### src/rtl/exc_ctrl.sv
// rtl/exc_ctrl.sv - exception/interrupt entry controller: irq sync, pending, mask, undefined-instr trap
module exc_ctrl #(
    parameter int              NIRQ     = 4,
    parameter logic [NIRQ-1:0] MASK_RST = {NIRQ{1'b1}}
) (
    input  logic            clk,
    input  logic            reset,
    input  logic [NIRQ-1:0] irq_in,
    input  logic            mask_we,
    input  logic [NIRQ-1:0] mask_din,
    input  logic            instr_valid,
    input  logic [5:0]      opcode,
    input  logic [5:0]      funct,
    input  logic            pc_kernel,
    input  logic            eret,
    output logic            exc_req,
    output logic [2:0]      exc_pcsrc,
    output logic [3:0]      exc_cause,
    output logic [NIRQ-1:0] irq_ack,
    output logic [NIRQ-1:0] pending,
    output logic [NIRQ-1:0] irq_mask,
    output logic            in_isr
);

    typedef enum logic [1:0] {
        IDLE = 2'd0,
        TAKE = 2'd1,
        ISR  = 2'd2
    } state_t;

    state_t          state, state_d;
    logic [NIRQ-1:0] sync1, sync2, sync3;
    logic [NIRQ-1:0] rise;
    logic            illegal;
    logic [NIRQ-1:0] eligible;
    logic [NIRQ-1:0] win_onehot;
    logic [2:0]      win_idx;
    logic            found;
    logic            exc_req_d;
    logic [2:0]      exc_pcsrc_d;
    logic [3:0]      exc_cause_d;
    logic [NIRQ-1:0] irq_ack_d;

    assign rise   = sync2 & ~sync3;
    assign in_isr = (state == ISR);

    // Synchroniser, edge-detect stage and pending latch; a fresh rise beats the ack clear
    always_ff @(posedge clk or negedge reset) begin
        if (!reset) begin
            sync1    <= '0;
            sync2    <= '0;
            sync3    <= '0;
            pending  <= '0;
            irq_mask <= MASK_RST;
        end else begin
            sync1   <= irq_in;
            sync2   <= sync1;
            sync3   <= sync2;
            pending <= (pending & ~irq_ack) | rise;
            if (mask_we)
                irq_mask <= mask_din;
        end
    end

    always_comb begin
        illegal = 1'b1;
        case (opcode)
            6'h00: begin
                case (funct)
                    6'h00, 6'h02, 6'h03, 6'h08, 6'h09,
                    6'h20, 6'h21, 6'h22, 6'h23, 6'h24, 6'h25, 6'h26, 6'h27,
                    6'h2a, 6'h2b: illegal = 1'b0;
                    default:      illegal = 1'b1;
                endcase
            end
            6'h01, 6'h02, 6'h03, 6'h04, 6'h05, 6'h06, 6'h07, 6'h08,
            6'h09, 6'h0a, 6'h0b, 6'h0c, 6'h0f, 6'h23, 6'h2b: illegal = 1'b0;
            default: illegal = 1'b1;
        endcase
    end

    // Lowest-index enabled pending channel wins
    always_comb begin
        eligible   = pending & irq_mask;
        win_onehot = '0;
        win_idx    = 3'd0;
        found      = 1'b0;
        for (int i = 0; i < NIRQ; i++) begin
            if (eligible[i] && !found) begin
                found         = 1'b1;
                win_onehot[i] = 1'b1;
                win_idx       = 3'(i);
            end
        end
    end

    always_comb begin
        state_d     = state;
        exc_req_d   = 1'b0;
        exc_pcsrc_d = 3'h0;
        exc_cause_d = 4'h0;
        irq_ack_d   = '0;
        case (state)
            IDLE: begin
                if (instr_valid && !pc_kernel && (illegal || found)) begin
                    state_d   = TAKE;
                    exc_req_d = 1'b1;
                    if (illegal) begin
                        exc_pcsrc_d = 3'h5;
                        exc_cause_d = 4'h1;
                    end else begin
                        exc_pcsrc_d = 3'h4;
                        exc_cause_d = {1'b1, win_idx};
                        irq_ack_d   = win_onehot;
                    end
                end
            end
            TAKE:    state_d = ISR;
            ISR:     if (instr_valid && eret) state_d = IDLE;
            default: state_d = IDLE;
        endcase
    end

    // Entry outputs are registered so they are high exactly for the TAKE cycle
    always_ff @(posedge clk or negedge reset) begin
        if (!reset) begin
            state     <= IDLE;
            exc_req   <= 1'b0;
            exc_pcsrc <= 3'h0;
            exc_cause <= 4'h0;
            irq_ack   <= '0;
        end else begin
            state     <= state_d;
            exc_req   <= exc_req_d;
            exc_pcsrc <= exc_pcsrc_d;
            exc_cause <= exc_cause_d;
            irq_ack   <= irq_ack_d;
        end
    end

endmodule

### config.mk
export PLATFORM = asap7
export DESIGN_NAME = exc_ctrl
export DESIGN_NICKNAME = d
export VERILOG_FILES = /design/src/rtl/exc_ctrl.sv
export SDC_FILE = /design/constraint.sdc
export NUM_CORES = 1
export LEC_CHECK = 0
export BUFFER_PORTS_ARGS = -buffer_cell BUFx2_ASAP7_75t_R
export CAP_MARGIN = 20
export CORE_MARGIN = 1
export CORE_UTILIZATION = 55
export CORNER = TC
export DETAILED_ROUTE_END_ITERATION = 8
export HOLD_SLACK_MARGIN = 12.0
export PLACE_DENSITY = 0.91
export RECOVER_POWER = 100
export SLEW_MARGIN = 20
export SYNTH_ARGS = -nofsm -noshare
export SYNTH_HDL_FRONTEND = slang
export SYNTH_SLANG_ARGS = --single-unit
export TNS_END_PERCENT = 10
### constraint.sdc
# times in ps, capacitances in fF
create_clock -name clk -period 320 [get_ports clk]
set_input_delay 64 -clock clk [delete_from_list [all_inputs] [get_ports clk]]
set_output_delay 64 -clock clk [all_outputs]
set_load 2 [all_outputs]
==> results of run 1 <==
==> final cells by class <==
cell class / count / area, µm² / share of cell area [%]
sequential: 31 / 11.8 / 46.9
multi-input combinational: 50 / 5.13 / 20.5
timing repair buffer: 48 / 3.50 / 14.0
inverter: 36 / 1.57 / 6.28
tie: 33 / 1.44 / 5.76
tap: 42 / 1.22 / 4.89
clock buffer: 6 / 0.437 / 1.75
==> through the flow <==
stage	std cells	hold slack [ps]	instance area, µm²	total power [mW]
2_1_floorplan	154	37.3	20.2	0.141
6_report	246	30.7	25.1	0.210
5_1_grt	246	25.6	25.1	0.217
3_3_place_gp	236	46.7	24.3	0.157
3_5_place_dp	236	47.6	24.3	0.160
4_1_cts	242	12.3	24.8	0.209
==> report_power, final <==
part	switching [mW]	internal, mW
logic	0.0298	0.0242
clock network	0.0326	0.0190
registers	0.00636	0.0976
total	0.0687	0.141
==> logic make-up after synthesis <==
kind of cell / after synthesis / share of synthesized area, %
compound gates: 24 / 14.2
xor+xnor: 1 / 0.851
buf+inv: 40 / 9.91
flops: 31 / 62.4
other cells: 2 / 0.464
simple gates: 25 / 12.2
==> path summary, 6_finish.rpt <==
| path | cells after the start | endpoint | slack, ps |
|---|---|---|---|
| max | 3 | in_isr | 72 |
| min | 2 | sync1[0]$_DFF_PN0_ | 31 |
| max reg2reg | 4 | irq_ack[0]$_DFF_PN0_ | 110 |
| min reg2reg | 1 | sync3[3]$_DFF_PN0_ | 46 |
| max in group asynchronous | 1 | irq_mask[1]$_DFFE_PN1P_ | 218 |
| min in group asynchronous | 1 | sync2[1]$_DFF_PN0_ | 34 |
==> synth_stat cells <==
library cell	n
INVx1	36
DFFASRHQNx1	31
AO21x1	9
NOR2x1	8
AND3x1	4
AO22x1	4
BUFx2	4
OAI21x1	4
AND2x2	3
AND4x1	2
AND4x2	2
AO221x1	2
NAND2x1	2
OA211x2	2
OR3x1	2
OR4x1	2
AOI21x1	1
OA21x2	1
OA22x2	1
TIEHIx1	1
TIELOx1	1
XOR2x2	1
==> registers in the layout, indices dropped and copies added (netlist names) <==
register / flops
irq_ack: 4
irq_mask: 4
pending: 4
sync1: 4
sync2: 4
sync3: 4
exc_cause: 3
exc_pcsrc: 2
state: 2
==> timing repair <==
action / in CTS / in global routing
endpoints found under the hold margin: 0 / 4
setup endpoints to repair: 0 / 0
hold buffers: 0 / 4
==> layer usage <==
layer / wire [µm] / part of all wire, %
M2: 85 / 25
M3: 187 / 55
M4: 47 / 14
M5: 20 / 5.9
M6: 0 / 0
M7: 0 / 0
==> critical path, stage by stage (launching register included) <==
cell         delay [ps]
DFFASRHQNx1          70
INVx1                19
AND2x2               25
BUFx2                22
==> results.py, run 1 <==
metrics = {
    "place": {
        "port_buffers": 44,
        "dp_hpwl_um": 293,
        "place.gp.congestion": 0.497,
        "place_worst_setup_slack_ps": 45.2,
    },
    "logic_synthesis": {
        "synth.top_cell.area_share_pct": 62.4,
        "synthTopCellsByArea": "DFFASRHQNx1, INVx1, AO21x1",
        "synth_cell_types": 22,
        "yosysSeqAreaShare_pct": 62.4,
        "syn_inst": 123,
        "yosysTopAreaCell": "DFFASRHQNx1",
        "avgSynthCellArea_um2": 0.153,
        "synth_area_um2": 18.8,
        "yosys_warnings": 1,
        "ys_ff_latch": 31,
    },
    "grt": {
        "grt_use_total_pct": 7.64,
        "grt_first_pass_wirelength_um": 577,
        "grt_busiest_layer": "M3",
        "grt_pass1_vias": 1392,
        "use_m4_pct": 4.58,
        "grt_overflow_total": 0,
        "grt_start_max_net_pins": 32,
        "m2_usage_pct": 12.6,
        "grtUsagem3_pct": 17.1,
    },
    "worst_setup_path": {
        "crit_path_end_kind": "output pin",
        "startpoint": "state[1]$_DFFE_PN0P_",
        "critPathArrivalTime_ps": 184,
        "critPathLaunchType": "register",
        "critPathKind": "reg -> out",
        "worst-endpoint-required_ps": 256,
        "cp_max_fo": 3,
        "reg2reg_from": "irq_mask[0]$_DFFE_PN1P_",
    },
    "sta": {
        "finalSetupViolCount": 0,
        "period_minus_slack_ps": 248,
        "fin_worst_skew_ps": 3.38,
        "hold_viol": 0,
        "rsz0062_at_grt": "false",
        "tightestPinTransition_ps": 135,
        "maxSlewViolCount": 0,
        "max_freq_mhz": 4040,
        "timing.setup.tns_ps": 0,
        "finalCritPeriodShare_pct": 77.4,
        "final.setup.worst_slack_ps": 72.2,
        "max-slew-margin-rel_pct": 57.8,
    },
    "cts": {
        "cts-resized-gates": 0,
        "cts.root.buffer_cell": "BUFx2",
        "h-tree-depth": 2,
        "cts.sinks": 31,
        "clk_latency_ps": 48,
        "clkTransAtPathRegs_ps": 25,
        "cts_buffers": 5,
        "cts_tree": "done",
        "cts.path.max_buffers": 2,
        "postCtsSetupBuffers": 0,
    },
    "floorplanning": {
        "fp-row-count": 21,
        "die-width_um": 7.85,
        "initial_core_util_pct": 57.5,
        "fp.dieH_um": 7.85,
        "dieArea_um2": 61.7,
        "io-pin-count": 47,
        "core_area_um2": 32.8,
    },
    "job": {
        "drv_cap": 0,
    },
    "routing": {
        "drc": 0,
        "num_vias": 1307,
        "dr.pass1.iters": 2,
        "postRouteAntennaNets": 0,
        "first_iter_violations": 10,
        "routed_wl_um": 340,
        "viasPerCell": 5.31,
        "wl_per_cell_um": 1.38,
    },
    "final_layout": {
        "utilization_pct": 76.5,
        "diodes": 0,
        "n_fill_cell": 148,
        "layout-drive-gt1-share_pct": 31.4,
        "layout_common_cells": "BUFx2, INVx1, DFFASRHQNx1, TIEHIx1, AO21x1",
        "final_common_cell": "BUFx2",
        "fin_nets": 231,
        "syn_to_final_growth_pct": 33.1,
    },
    "status": {
        "status": "finished clean",
    },
    "hold_path": {
        "hp-class": "in -> reg",
        "hold_start": "irq_in[0]",
    },
    "power_and_ir_drop": {
        "irDropWorstVdd_uv": 5910,
        "p_per_area_nw_per_um2": 8360,
        "p_leak_nw": 15.2,
    },
}
No activity file was read; power rests on OpenSTA's default activity.
==> inputs of run 2 (changes only) <==
- ABC_AREA: not set -> 1
- CORE_UTILIZATION: 55 -> 52
- PLACE_DENSITY: 0.91 -> 0.86
- clock period: 320 -> 250 ps (I/O delays scaled with it)
==> results.py, run 2 <==
metrics = {
    "status": {
        "status": "finished clean",
    },
    "sta": {
        "max-slew-margin-rel_pct": 56.8,
        "finalSetupViolCount": 0,
        "period_minus_slack_ps": 241,
        "max_freq_mhz": 4140,
        "hold_viol": 0,
        "tightestPinTransition_ps": 138,
        "finalCritPeriodShare_pct": 96.5,
        "timing.setup.tns_ps": 0,
        "rsz0062_at_grt": "false",
        "fin_worst_skew_ps": 4.40,
        "holdWs_ps": 15.3,
        "maxSlewViolCount": 0,
    },
    "floorplanning": {
        "fp-row-count": 23,
        "io-pin-count": 47,
        "initial_core_util_pct": 53.4,
        "fp.dieH_um": 8.35,
        "dieArea_um2": 69.7,
        "core_area_um2": 39.2,
        "die-width_um": 8.35,
    },
    "final_layout": {
        "layout-drive-gt1-share_pct": 34.2,
        "fin_nets": 251,
        "diodes": 0,
        "syn_to_final_growth_pct": 33.0,
        "final_common_cell": "BUFx2",
        "utilization_pct": 71.1,
        "layout_common_cells": "BUFx2, INVx1, DFFASRHQNx1, TIEHIx1, NAND2x1",
    },
    "power_and_ir_drop": {
        "p_switching_mw": 0.0985,
        "seq_power_share_pct": 43.9,
        "irDropWorstVdd_uv": 4160,
        "comb_power_share_pct": 25.0,
        "clkPwrFrac_pct": 31.1,
        "switching_share_pct": 32.1,
        "p_per_area_nw_per_um2": 11000,
        "p_int_mw": 0.208,
        "p_leak_nw": 17.0,
    },
    "logic_synthesis": {
        "ys_top_cells_by_count": "INVx1, DFFASRHQNx1, NAND2x1",
        "synthTopCellsByArea": "DFFASRHQNx1, INVx1, NAND2x1",
        "avgSynthCellArea_um2": 0.151,
        "yosysMostFrequentCell": "INVx1",
        "syn_inst": 139,
        "synth_cell_types": 22,
        "synthFlopType": "DFFASRHQNx1",
        "synth_area_um2": 21.0,
        "ys_ff_latch": 31,
        "yosys_warnings": 1,
        "yosysSeqAreaShare_pct": 56.1,
        "synth.top_cell.area_share_pct": 56.1,
        "synthArstFlopShare_pct": 100,
        "yosysTopAreaCell": "DFFASRHQNx1",
    },
    "grt": {
        "grt_overflow_total": 0,
        "grt_first_pass_wirelength_um": 522,
        "grt_start_max_net_pins": 32,
        "grt_use_total_pct": 6.09,
        "grt_pass1_vias": 1304,
    },
    "routing": {
        "first_iter_violations": 18,
        "wl_per_cell_um": 1.13,
        "drc": 0,
        "dr.pass1.iters": 2,
        "postRouteAntennaNets": 0,
        "viasPerCell": 4.82,
        "routed_wl_um": 305,
        "num_vias": 1305,
    },
    "cts": {
        "cts.sinks": 31,
        "clk_latency_ps": 49,
        "cts.root.buffer_cell": "BUFx2",
        "h-tree-depth": 2,
        "cts_tree": "done",
        "cts-resized-gates": 0,
        "cts_buffers": 5,
        "clkTransAtPathRegs_ps": 28,
        "cts.path.max_buffers": 2,
    },
    "worst_setup_path": {
        "slowest_stage": "DFFASRHQNx1",
        "critPathTopFamily": "simple AND/OR/NAND/NOR gates",
        "critPathKind": "reg -> reg",
        "worstRegToRegCells": 8,
        "worst-endpoint-required_ps": 280,
        "worst-path-buf-inv": 1,
        "critPathLaunchType": "register",
        "critPathMaxStageDelay_ps": 78,
        "cp_max_fo": 6,
        "crit_chain": "NOR2x2 -> NOR2x1 -> NAND2x1 -> INVx2 -> NAND2x1 -> AND2x4 -> NAND2x2 -> NOR2x2",
        "reg2reg_from": "irq_mask[1]$_DFFE_PN1P_",
        "rrSetupSlack_ps": 9,
        "critPathArrivalTime_ps": 272,
        "regToRegEndpoint": "irq_ack[3]$_DFF_PN0_",
        "crit_path_end_kind": "register",
    },
    "hold_path": {
        "hold_start": "irq_in[0]",
        "hp-class": "in -> reg",
        "worstHoldPathCells": 2,
        "holdPathEnd": "sync1[0]$_DFF_PN0_",
    },
    "job": {
        "drv_cap": 0,
    },
    "place": {
        "dp_hpwl_um": 258,
        "place.gp.congestion": 0.492,
        "port_buffers": 44,
    },
}
==> run 2: cell types whose count changed in the layout (fill, tap and decap cells not counted), sizes merged, moves of 3 or more <==
| cell | previous run | this run |
|---|---|---|
| AND3 | 4 | 0 |
| AND4 | 4 | 1 |
| AO21 | 9 | 5 |
| AOI21 | 1 | 4 |
| BUF | 54 | 59 |
| INV | 36 | 39 |
| NAND2 | 2 | 18 |
| NOR2 | 8 | 20 |
==> run 2: final cells by class <==
| class | instances | area [µm²] |
|---|---|---|
| sequential | 31 | 11.8 |
| fill | 216 | 11.3 |
| multi-input combinational | 63 | 7.04 |
| timing repair buffer | 52 | 3.79 |
| inverter | 39 | 1.78 |
| tie | 33 | 1.44 |
| tap | 46 | 1.34 |
| clock buffer | 7 | 0.744 |
==> run 2: cell families after synthesis <==
| logic type | share of synthesized area, % |
|---|---|
| flip-flops | 56.1 |
| AO/OA/AOI/OAI | 9.32 |
| buffers and inverters | 9.94 |
| AND/OR/NAND/NOR | 24.3 |
| other | 0.417 |
==> run 2: metrics by stage <==
step	cell area, µm²	setup slack (ps)	instances	power, mW
floorplan	22.3	22.7	170	0.189
global placement	26.6	15.5	256	0.212
detailed placement	26.6	9.04	256	0.213
CTS	27.6	8.36	267	0.308
global route	27.9	0.788	271	0.318
finish	27.9	8.71	271	0.307
==> run 2: routing by layer <==
layer | vias to the layer above | wire, µm | GRT usage (%)
M6 | 0 | 0 | 0
M2 | 661 | 102 | 11.9
M4 | 29 | 35 | 4.23
M7 | - | 0 | 0
M5 | 0 | 21 | 2.73
M1 | 538 | - | -
M3 | 77 | 146 | 11.4
==> run 2: power groups by stage <==
stage               logic [mW]  clock network, mW  registers, mW
floorplan               0.0516                  0          0.137
global placement        0.0740                  0          0.138
detailed placement      0.0748                  0          0.138
CTS                     0.0759             0.0974          0.135
global route            0.0811              0.101          0.135
finish                  0.0766             0.0953          0.135
==> run 2: worst max path at each step <==
stage / from / to / slack (ps) / cells past startpoint
after floorplan: irq_mask[0]$_DFFE_PN1P_ / exc_cause[1]$_DFF_PN0_ / 23 / 8
after global placement: irq_mask[0]$_DFFE_PN1P_ / irq_ack[2]$_DFF_PN0_ / 16 / 8
after detailed placement: irq_mask[0]$_DFFE_PN1P_ / irq_ack[3]$_DFF_PN0_ / 9 / 8
after CTS: irq_mask[0]$_DFFE_PN1P_ / exc_cause[1]$_DFF_PN0_ / 8 / 8
after global routing: irq_mask[1]$_DFFE_PN1P_ / irq_ack[3]$_DFF_PN0_ / 0.8 / 8
final: irq_mask[1]$_DFFE_PN1P_ / irq_ack[3]$_DFF_PN0_ / 9 / 8
==> run 2: what timing repair did <==
item | 4_1_cts | 5_1_grt
hold buffers | 4 | 3
endpoints found under the hold margin | 4 | 3
setup buffers | 0 | 1
endpoints found under the setup margin | 0 | 1
==> inputs of run 3 (changes only) <==
- CORE_UTILIZATION: 52 -> 54
- CTS_BUF_LIST: not set -> BUFx8_ASAP7_75t_R
- PLACE_DENSITY: 0.86 -> 0.89
==> results.py, run 3 (synthesis results as in run 2) <==
metrics = {
    "cts": {
        "cts_buffers": 5,
        "h-tree-depth": 2,
        "cts_tree": "done",
        "cts.path.max_buffers": 2,
        "cts.root.buffer_cell": "BUFx8",
        "clk_latency_ps": 46,
        "clkTransAtPathRegs_ps": 13,
        "cts.sinks": 31,
    },
    "place": {
        "place_worst_setup_slack_ps": 12.4,
        "port_buffers": 44,
        "dp_hpwl_um": 264,
        "place.gp.congestion": 0.481,
    },
    "power_and_ir_drop": {
        "finalPower_mw": 0.331,
        "p_leak_nw": 17.2,
        "irDropWorstVdd_uv": 4310,
        "p_per_area_nw_per_um2": 11900,
    },
    "worst_setup_path": {
        "crit_path_end_kind": "register",
        "slowest_stage": "DFFASRHQNx1",
        "cp_max_fo": 6,
        "critPathKind": "reg -> reg",
        "worst-endpoint-required_ps": 278,
        "critPathArrivalTime_ps": 263,
        "critPathLaunchType": "register",
        "crit_chain": "NOR2x2 -> NOR2x1 -> NAND2x1 -> INVx2 -> NAND2x1 -> AND2x4 -> NAND2x2 -> NOR2x2",
        "critPathMaxStageDelay_ps": 74,
    },
    "floorplanning": {
        "die-width_um": 8.23,
        "io-pin-count": 47,
        "fp-row-count": 22,
        "initial_core_util_pct": 57.3,
        "dieArea_um2": 67.7,
        "fp.dieH_um": 8.23,
        "core_area_um2": 36.6,
    },
    "grt": {
        "grt_first_pass_wirelength_um": 532,
        "grt_overflow_total": 0,
        "grt_start_max_net_pins": 32,
        "grt_use_total_pct": 6.30,
        "grt_pass1_vias": 1294,
    },
    "status": {
        "status": "finished clean",
    },
    "routing": {
        "routed_wl_um": 310,
        "wl_m4_um": 36,
        "drc": 0,
        "wl_per_cell_um": 1.17,
        "first_iter_violations": 12,
        "route.m3.wl_um": 153,
        "postRouteAntennaNets": 0,
        "num_vias": 1271,
        "drt-m2-wl_um": 99,
        "viasPerCell": 4.78,
        "dr.pass1.iters": 2,
    },
    "final_layout": {
        "layout-drive-gt1-share_pct": 32.4,
        "diodes": 0,
        "final_common_cell": "BUFx2",
        "fin_nets": 247,
        "layout_common_cells": "BUFx2, INVx1, DFFASRHQNx1, TIEHIx1, NAND2x1",
        "syn_to_final_growth_pct": 32.7,
        "utilization_pct": 76.1,
    },
    "sta": {
        "period_minus_slack_ps": 235,
        "max_freq_mhz": 4250,
        "fin_worst_skew_ps": 1.79,
        "finalSetupViolCount": 0,
        "rsz0062_at_grt": "false",
        "hold_viol": 0,
        "finalCritPeriodShare_pct": 94.0,
        "max-slew-margin-rel_pct": 57.0,
        "timing.setup.tns_ps": 0,
        "tightestPinTransition_ps": 137,
        "maxSlewViolCount": 0,
        "final.setup.worst_slack_ps": 14.9,
    },
    "hold_path": {
        "hp-class": "in -> reg",
    },
    "job": {
        "drv_cap": 0,
    },
}
## run 3: power breakdown
part / internal, mW / switching (mW)
combinational: 0.0310 / 0.0445
sequential: 0.127 / 0.00899
clock: 0.0702 / 0.0490
total: 0.228 / 0.102
## run 3: path summary, 6_finish.rpt
path / from / end / slack, ps / cells past startpoint
max: irq_mask[0]$_DFFE_PN1P_ / irq_ack[3]$_DFF_PN0_ / 15 / 8
min: irq_in[2] / sync1[2]$_DFF_PN0_ / 22 / 2
max reg2reg: irq_mask[0]$_DFFE_PN1P_ / irq_ack[3]$_DFF_PN0_ / 15 / 8
min reg2reg: sync1[0]$_DFF_PN0_ / sync2[0]$_DFF_PN0_ / 46 / 1
max in group asynchronous: reset / irq_mask[1]$_DFFE_PN1P_ / 159 / 1
min in group asynchronous: reset / pending[0]$_DFF_PN0_ / 24 / 1
## run 3: what timing repair did
item                      4_1_cts  5_1_grt
hold buffers                    4        0
gates resized for setup         0        0
setup buffers                   0        0
hold endpoints to repair        4        0
## run 3: final cells by class
class	count	area [µm²]
fill	182	8.75
tie	33	1.44
clock buffer	5	0.875
timing repair buffer	48	3.50
clock inverter	3	0.146
tap	44	1.28
inverter	39	1.78
sequential	31	11.8
multi-input combinational	63	7.04
## run 3: per-layer routing
metal,up-vias,part of all wire (%),global-route usage [%]
M3,77,49,12.2
M4,23,12,3.87
M7,-,0,0
M2,640,32,11.7
M5,0,6.5,3.54
M6,0,0,0
M1,531,-,-
## run 3: worst max-delay path, delay by kind of cell, from the launching register on
kind	cells	cell delay [ps]
simple gates	7	128
flops	1	74
buf+inv	1	12
## run 3: through the flow
step	hold slack, ps	cell area [µm²]	std cells
3_3_place_gp	46.7	26.5	254
4_1_cts	22.1	27.8	266
3_5_place_dp	47.4	26.5	254
2_1_floorplan	23.3	22.3	170
5_1_grt	20.3	27.8	266
6_report	22.4	27.8	266
